File: config.mk
export PLATFORM = asap7
export DESIGN_NAME = load_store_sequencer
export DESIGN_NICKNAME = d
export VERILOG_FILES = /design/src/rtl/load_store_sequencer_pkg.sv /design/src/rtl/load_store_align.sv /design/src/rtl/load_store_sequencer.sv
export SDC_FILE = /design/constraint.sdc
export NUM_CORES = 1
export LEC_CHECK = 0
export ABC_AREA = 1
export BUFFER_PORTS_ARGS = -buffer_cell BUFx4_ASAP7_75t_R
export CORE_MARGIN = 1.2
export CORE_UTILIZATION = 50
export CORNER = TC
export CTS_BUF_LIST = BUFx8_ASAP7_75t_R
export CTS_CLUSTER_DIAMETER = 25
export DETAILED_ROUTE_END_ITERATION = 12
export GPL_ROUTABILITY_DRIVEN = 0
export GPL_TIMING_DRIVEN = 0
export HOLD_SLACK_MARGIN = 10.0
export PLACE_DENSITY = 0.88
export SLEW_MARGIN = 20
export SYNTH_ARGS = -nofsm -noshare
export SYNTH_HDL_FRONTEND = slang
export SYNTH_SLANG_ARGS = --single-unit
File: constraint.sdc
# times in ps, capacitances in fF
create_clock -name iCLOCK -period 330 [get_ports iCLOCK]
set_input_delay 99 -clock iCLOCK [delete_from_list [all_inputs] [get_ports iCLOCK]]
set_output_delay 99 -clock iCLOCK [all_outputs]
set_load 0.5 [all_outputs]
File: src/rtl/load_store_sequencer_pkg.sv
// Shared types and constants for the load/store sequencer: FSM state
// encodings, access-order and load-mask codes, the latched request record
// and the fault classification used when a request is accepted.
package load_store_sequencer_pkg;

  typedef enum logic [2:0] {
    LDSQ_IDLE  = 3'd0,
    LDSQ_REQ   = 3'd1,
    LDSQ_WAIT  = 3'd2,
    LDSQ_ACK   = 3'd3,
    LDSQ_FAULT = 3'd4,
    LDSQ_DRAIN = 3'd5
  } ldsq_state_e;

  localparam logic [1:0] ORDER_BYTE = 2'd0;
  localparam logic [1:0] ORDER_HALF = 2'd1;
  localparam logic [1:0] ORDER_WORD = 2'd2;
  localparam logic [1:0] ORDER_RSVD = 2'd3;

  localparam logic [1:0] LOAD_MASK_8  = 2'd0;
  localparam logic [1:0] LOAD_MASK_16 = 2'd1;
  localparam logic [1:0] LOAD_MASK_32 = 2'd2;

  // Request fields still needed after the memory port has taken its copy.
  typedef struct packed {
    logic        rw;
    logic [1:0]  load_shift;
    logic [1:0]  load_mask;
    logic        spr_valid;
    logic [31:0] spr;
    logic [4:0]  dest;
  } ldsq_req_t;

  // Reserved order always faults; misalignment only when checking is enabled.
  function automatic logic ldsq_is_fault(input logic [1:0] order,
                                         input logic [1:0] addr_lo,
                                         input logic       align_check);
    logic misaligned;
    misaligned = ((order == ORDER_HALF) && addr_lo[0]) ||
                 ((order == ORDER_WORD) && (addr_lo != 2'b00));
    return (order == ORDER_RSVD) || (align_check && misaligned);
  endfunction

endpackage

File: src/rtl/load_store_align.sv
// Combinational lane logic: byte enables and lane-replicated store data for
// an outgoing request, and shift/zero-extend of returning load data.
module load_store_align
  import load_store_sequencer_pkg::*;
(
  input  logic [1:0]  order,
  input  logic [1:0]  addr_lo,
  input  logic [31:0] st_data_in,
  input  logic [31:0] ld_raw,
  input  logic [1:0]  ld_shift,
  input  logic [1:0]  ld_mask,
  output logic [3:0]  byte_en,
  output logic [31:0] st_data,
  output logic [31:0] ld_data
);

  logic [31:0] ld_shifted;

  // Byte enables and store replication from access order and low address bits.
  always_comb begin
    byte_en = 4'b0000;
    st_data = 32'h0;
    case (order)
      ORDER_BYTE: begin
        byte_en = 4'b0001 << addr_lo;
        st_data = {4{st_data_in[7:0]}};
      end
      ORDER_HALF: begin
        byte_en = 4'b0011 << {addr_lo[1], 1'b0};
        st_data = {2{st_data_in[15:0]}};
      end
      ORDER_WORD: begin
        byte_en = 4'b1111;
        st_data = st_data_in;
      end
      default: begin
        byte_en = 4'b0000;
        st_data = 32'h0;
      end
    endcase
  end

  // Load data: shift the addressed byte down to lane 0, then zero-extend.
  always_comb begin
    ld_shifted = ld_raw >> {ld_shift, 3'b000};
    case (ld_mask)
      LOAD_MASK_8:  ld_data = {24'h0, ld_shifted[7:0]};
      LOAD_MASK_16: ld_data = {16'h0, ld_shifted[15:0]};
      default:      ld_data = ld_shifted;
    endcase
  end

endmodule

File: src/rtl/load_store_sequencer.sv
// One-at-a-time load/store sequencer between the execution stage and the
// data-memory port. Holds a request until memory takes it, waits for load
// data, and returns a single writeback beat with data, SPR update and fault.
//
// Handshakes: the execution stage hands over a request in any cycle where
// iEXE_VALID=1 and oEXE_BUSY=0 (ignored if iFLUSH=1). Memory takes the
// request in any cycle where oMEM_REQ=1 and iMEM_BUSY=0; oMEM_* stay stable
// until then. Load data is taken in the cycle iMEM_VALID=1 while waiting.
// oWB_VALID is a one-cycle beat with no back-pressure.
module load_store_sequencer
  import load_store_sequencer_pkg::*;
#(
  parameter bit P_ALIGN_CHECK = 1'b1
) (
  input  logic        iCLOCK,
  input  logic        inRESET,
  input  logic        iFLUSH,
  input  logic        iEXE_VALID,
  output logic        oEXE_BUSY,
  input  logic        iEXE_RW,
  input  logic [31:0] iEXE_ADDR,
  input  logic [31:0] iEXE_DATA,
  input  logic [1:0]  iEXE_ORDER,
  input  logic [1:0]  iEXE_LOAD_SHIFT,
  input  logic [1:0]  iEXE_LOAD_MASK,
  input  logic        iEXE_SPR_VALID,
  input  logic [31:0] iEXE_SPR,
  input  logic [4:0]  iEXE_DEST,
  output logic        oMEM_REQ,
  input  logic        iMEM_BUSY,
  output logic        oMEM_RW,
  output logic [31:0] oMEM_ADDR,
  output logic [3:0]  oMEM_MASK,
  output logic [31:0] oMEM_DATA,
  input  logic        iMEM_VALID,
  input  logic [31:0] iMEM_DATA,
  output logic        oWB_VALID,
  output logic [4:0]  oWB_DEST,
  output logic [31:0] oWB_DATA,
  output logic        oWB_SPR_VALID,
  output logic [31:0] oWB_SPR,
  output logic        oWB_FAULT,
  output ldsq_state_e oDBG_STATE
);

  ldsq_state_e state_q, state_d;
  ldsq_req_t   req_q, req_d;
  logic        mem_req_q, mem_req_d, mem_rw_q, mem_rw_d;
  logic [31:0] mem_addr_q, mem_addr_d, mem_data_q, mem_data_d;
  logic [3:0]  mem_mask_q, mem_mask_d;
  logic        wb_valid_q, wb_valid_d, wb_spr_valid_q, wb_spr_valid_d;
  logic        wb_fault_q, wb_fault_d;
  logic [4:0]  wb_dest_q, wb_dest_d;
  logic [31:0] wb_data_q, wb_data_d, wb_spr_q, wb_spr_d;

  logic        accept, fault_in;
  logic [3:0]  al_byte_en;
  logic [31:0] al_st_data, al_ld_data;

  load_store_align u_align (
    .order      (iEXE_ORDER),
    .addr_lo    (iEXE_ADDR[1:0]),
    .st_data_in (iEXE_DATA),
    .ld_raw     (iMEM_DATA),
    .ld_shift   (req_q.load_shift),
    .ld_mask    (req_q.load_mask),
    .byte_en    (al_byte_en),
    .st_data    (al_st_data),
    .ld_data    (al_ld_data)
  );

  assign accept   = iEXE_VALID && (state_q == LDSQ_IDLE) && !iFLUSH;
  assign fault_in = ldsq_is_fault(iEXE_ORDER, iEXE_ADDR[1:0], P_ALIGN_CHECK);

  // Next-state, memory-port and writeback-beat computation.
  always_comb begin
    state_d        = state_q;
    req_d          = req_q;
    mem_req_d      = mem_req_q;
    mem_rw_d       = mem_rw_q;
    mem_addr_d     = mem_addr_q;
    mem_mask_d     = mem_mask_q;
    mem_data_d     = mem_data_q;
    wb_valid_d     = 1'b0;
    wb_spr_valid_d = 1'b0;
    wb_fault_d     = 1'b0;
    wb_dest_d      = 5'h0;
    wb_data_d      = 32'h0;
    wb_spr_d       = 32'h0;
    case (state_q)
      LDSQ_IDLE: begin
        if (accept) begin
          req_d = '{rw: iEXE_RW, load_shift: iEXE_LOAD_SHIFT, load_mask: iEXE_LOAD_MASK,
                    spr_valid: iEXE_SPR_VALID, spr: iEXE_SPR, dest: iEXE_DEST};
          if (fault_in) begin
            state_d    = LDSQ_FAULT;
            wb_valid_d = 1'b1;
            wb_fault_d = 1'b1;
            wb_dest_d  = iEXE_DEST;
            wb_spr_d   = iEXE_SPR;
          end else begin
            state_d    = LDSQ_REQ;
            mem_req_d  = 1'b1;
            mem_rw_d   = iEXE_RW;
            mem_addr_d = {iEXE_ADDR[31:2], 2'b00};
            mem_mask_d = al_byte_en;
            mem_data_d = al_st_data;
          end
        end
      end
      LDSQ_REQ: begin
        if (!iMEM_BUSY || iFLUSH) begin
          mem_req_d  = 1'b0;
          mem_rw_d   = 1'b0;
          mem_addr_d = 32'h0;
          mem_mask_d = 4'h0;
          mem_data_d = 32'h0;
        end
        if (iFLUSH) begin
          // A load memory already took still owes a data beat; absorb it.
          if (!iMEM_BUSY && !req_q.rw) state_d = LDSQ_DRAIN;
          else                         state_d = LDSQ_IDLE;
        end else if (!iMEM_BUSY) begin
          if (req_q.rw) begin
            state_d        = LDSQ_ACK;
            wb_valid_d     = 1'b1;
            wb_dest_d      = req_q.dest;
            wb_spr_valid_d = req_q.spr_valid;
            wb_spr_d       = req_q.spr;
          end else begin
            state_d = LDSQ_WAIT;
          end
        end
      end
      LDSQ_WAIT: begin
        if (iMEM_VALID) begin
          if (iFLUSH) begin
            state_d = LDSQ_IDLE;
          end else begin
            state_d        = LDSQ_ACK;
            wb_valid_d     = 1'b1;
            wb_dest_d      = req_q.dest;
            wb_data_d      = al_ld_data;
            wb_spr_valid_d = req_q.spr_valid;
            wb_spr_d       = req_q.spr;
          end
        end else if (iFLUSH) begin
          state_d = LDSQ_DRAIN;
        end
      end
      LDSQ_ACK, LDSQ_FAULT: state_d = LDSQ_IDLE;
      LDSQ_DRAIN: if (iMEM_VALID) state_d = LDSQ_IDLE;
      default: state_d = LDSQ_IDLE;
    endcase
  end

  // State and registered outputs, synchronous active-low reset.
  always_ff @(posedge iCLOCK) begin
    if (!inRESET) begin
      state_q        <= LDSQ_IDLE;
      req_q          <= '0;
      mem_req_q      <= 1'b0;
      mem_rw_q       <= 1'b0;
      mem_addr_q     <= 32'h0;
      mem_mask_q     <= 4'h0;
      mem_data_q     <= 32'h0;
      wb_valid_q     <= 1'b0;
      wb_spr_valid_q <= 1'b0;
      wb_fault_q     <= 1'b0;
      wb_dest_q      <= 5'h0;
      wb_data_q      <= 32'h0;
      wb_spr_q       <= 32'h0;
    end else begin
      state_q        <= state_d;
      req_q          <= req_d;
      mem_req_q      <= mem_req_d;
      mem_rw_q       <= mem_rw_d;
      mem_addr_q     <= mem_addr_d;
      mem_mask_q     <= mem_mask_d;
      mem_data_q     <= mem_data_d;
      wb_valid_q     <= wb_valid_d;
      wb_spr_valid_q <= wb_spr_valid_d;
      wb_fault_q     <= wb_fault_d;
      wb_dest_q      <= wb_dest_d;
      wb_data_q      <= wb_data_d;
      wb_spr_q       <= wb_spr_d;
    end
  end

  assign oEXE_BUSY     = (state_q != LDSQ_IDLE);
  assign oMEM_REQ      = mem_req_q;
  assign oMEM_RW       = mem_rw_q;
  assign oMEM_ADDR     = mem_addr_q;
  assign oMEM_MASK     = mem_mask_q;
  assign oMEM_DATA     = mem_data_q;
  // A flush landing on the beat cycle kills the already-registered beat.
  assign oWB_VALID     = wb_valid_q && !iFLUSH;
  assign oWB_SPR_VALID = wb_spr_valid_q && !iFLUSH;
  assign oWB_FAULT     = wb_fault_q;
  assign oWB_DEST      = wb_dest_q;
  assign oWB_DATA      = wb_data_q;
  assign oWB_SPR       = wb_spr_q;
  assign oDBG_STATE    = state_q;

endmodule

==> impl_metrics.csv <==
group,metric,value,unit
synth,synth-async-reset-ratio,0,
setup_path,path_max_fanout,7,
hold_path,min_to,"oMEM_REQ",
timing,slew_viol_final,0,
grt,grt_pass1_vias,10290,
status,run_status,"finished, final reports clean",
cells_and_area,layout_common_cells,"BUFx4 (287), INVx1 (241), DFFHQNx1 (186)",
setup_path,path_class,"flop to output port",
cells_and_area,final_core_util,0.6453,
clock_network,numClockSinks,186,
placement,dp.cells,1628,
detailed_routing,drtIter0Drc,207,
synth,synthDistinctLibCells,28,
detailed_routing,post-route-drc-count,0,
cells_and_area,drive_gt1_frac,0.3900,
cells_and_area,fin_cells,1660,
timing,whs,53.82,ps
detailed_routing,vias,10810,
clock_network,clk_latency,66,ps
pwr,power_density,13930,nW/um2
clock_network,cts_root_buf,"BUFx8",
clock_network,postCtsSetupBuffers,0,
clock_network,cts_hold_buffers,0,
grt,use_m4,0.05437,
synth,synth-warning-count,1,
cells_and_area,area_growth,26.77,%
grt,grt_pass1_wl,5283,um
pwr,p_int,1.589,mW
pwr,p_leak,174.0,nW
setup_path,r2r_cells,9,
setup_path,cp.arrival,210,ps
pwr,seq_power_share,0.354,
floorplanning,start_util,0.5090,
synth,synth.cell_area,144.5,um2
clock_network,cts.htree.levels,4,
pwr,switchingPower,0.9618,mW
floorplanning,die_area,376.3,um2
synth,netlist_instances,1216,
clock_network,cts_buffers,17,
floorplanning,num_rows,62,
synth,ys_ff_latch,186,
floorplanning,core-area,283.8,um2
pwr,combinationalPowerShare,0.452,
grt,grt_max_degree,20,
placement,port-buffer-count,287,
setup_path,rr_startpoint,"oDBG_STATE[0]",
synth,ys.flop_type,"DFFHQNx1",
grt,grt.busiest_layer,"M2",
cells_and_area,layout_commonest_cell,"BUFx4",
clock_network,cts_resized,0,
setup_path,rrSetupSlack,25,ps
placement,hpwl,2784,um
cells_and_area,final_nets,1670,
hold_path,hold_class,"flop to flop",
clock_network,path_clk_slew,22,ps
cells_and_area,stdcell_area,183.2,um2
cells_and_area,n_antenna_cell,0,
timing,finClkSkew,4.652,ps
grt,grt-ovfl-total,0,
detailed_routing,routed_via_density,6.514,
job,drv_cap,0,
grt,grt.total_usage,0.1089,
floorplanning,io_pins,293,
timing,hold_violations,0,
timing,worst_pin_slew,82.90,ps
timing,slew_headroom,0.7409,
timing,period_needed,309.0,ps
detailed_routing,routed_wl,3391,um
placement,pre_cts_ws,-34.33,ps
timing,fin_ws,20.99,ps
synth,synth_area_per_cell,0.1188,um2
timing,rsz0062_at_grt,"no",
timing,setup_tns,0,ps
pwr,switching_share,0.3771,
timing,fin_crit_sh,0.9364,
setup_path,cp-end-kind,"output port",
grt,globalRoutem2Util,0.2283,
hold_path,min_from,"oMEM_REQ",
clock_network,cts_buffer_depth,2,
clock_network,cts_tree,"built",
setup_path,worstReg2RegEnd,"oMEM_ADDR[12]",
pwr,power,2.551,mW
setup_path,crit_required,231,ps
floorplanning,die_w,19.40,um
placement,postPlaceCellArea,177.4,um2
detailed_routing,ant_nets,0,
pwr,p_clk_frac,0.194,
pwr,ir_drop,5082,uV
synth,ys_seq_area_frac,0.3754,
detailed_routing,firstDrtPassIters,4,
hold_path,hold_depth,1,
floorplanning,die_h,19.40,um
detailed_routing,routedWlPerCell,2.043,um
setup_path,cp-start-kind,"flop",
grt,grt_use_m3,0.2130,
timing,max_freq,3236,MHz
timing,setup-violations-final,0,
-- power groups by stage --
stage / logic, mW / registers [mW] / clock network [mW]
after floorplan: 0.858 / 0.928 / 0
after global placement: 1.14 / 0.931 / 0
after detailed placement: 1.15 / 0.933 / 0
after CTS: 1.16 / 0.904 / 0.499
after global routing: 1.21 / 0.908 / 0.519
final: 1.15 / 0.903 / 0.496
-- logic make-up (layout without fill, tap and decap cells) --
family          count (synthesis)  count (layout)  synth area share
simple gates                  353             353            0.2369
compound gates                343             343            0.2621
other cells                     1               2         0.0003027
flops                         186             186            0.3754
buf+inv                       333             652            0.1253
-- worst max-delay path, cell delays in order, from the launching register on --
cell and delay [ps]:
DFFHQNx1 54, BUFx4f 30, NAND3x1 28, BUFx4 32
-- routing by layer --
metal	vias to the layer above	wire [um]
M5	0	166
M3	745	1581
M1	4359	-
M4	169	461
M2	5540	1182
M6	0	0
M7	-	0
-- cell usage after synthesis (2+ instances only) --
master | count | area share
AND2x2 | 49 | 0.030
AND3x1 | 4 | 0.0024
AND4x1 | 5 | 0.0035
AO21x1 | 37 | 0.022
AOI211x1 | 6 | 0.0073
AOI21x1 | 87 | 0.070
AOI22x1 | 4 | 0.0040
BUFx2 | 65 | 0.033
BUFx3 | 5 | 0.0030
BUFx4f | 5 | 0.0040
BUFx6f | 9 | 0.0091
DFFHQNx1 | 186 | 0.38
INVx1 | 241 | 0.073
INVx2 | 6 | 0.0024
INVx3 | 2 | 0.0010
NAND2x1 | 79 | 0.048
NAND2x2 | 6 | 0.0061
NAND3x1 | 5 | 0.0055
NOR2x1 | 133 | 0.081
NOR2x2 | 23 | 0.023
NOR3x1 | 14 | 0.016
OA211x2 | 3 | 0.0024
OA21x2 | 105 | 0.074
OAI21x1 | 101 | 0.082
OR3x1 | 33 | 0.020
-- worst max path at each step --
stage,from,endpoint,slack [ps],cells past startpoint
global placement,iEXE_ORDER[1],oMEM_ADDR[23],-34,9
finish,oDBG_STATE[1],oEXE_BUSY,21,3
floorplan,iFLUSH,oMEM_ADDR[12],10,9
CTS,oDBG_STATE[1],oEXE_BUSY,18,3
detailed placement,iEXE_ORDER[1],oMEM_ADDR[12],-34,9
global route,oDBG_STATE[0],oMEM_ADDR[12],9,9
-- state kept, by name (all words and copies together), names as in the netlist, 3 cells and up --
signal      flops
oWB_DEST        5
req_q          43
oMEM_MASK       4
oDBG_STATE      3
oWB_DATA       32
oMEM_ADDR      30
oMEM_DATA      32
oWB_SPR        32
-- layout make-up --
cell class | instances | area, um2
repair buffers | 287 | 29.29
well taps | 124 | 3.616
plain buffers | 84 | 7.071
flip-flops and latches | 186 | 54.24
fillers | 1417 | 100.7
multi-input cells | 696 | 72.10
tie cells | 2 | 0.08748
inverters | 249 | 11.04
clock buffers | 17 | 2.974
clock inverters | 15 | 2.756
Note: power is estimated with default switching activity, not from simulation.
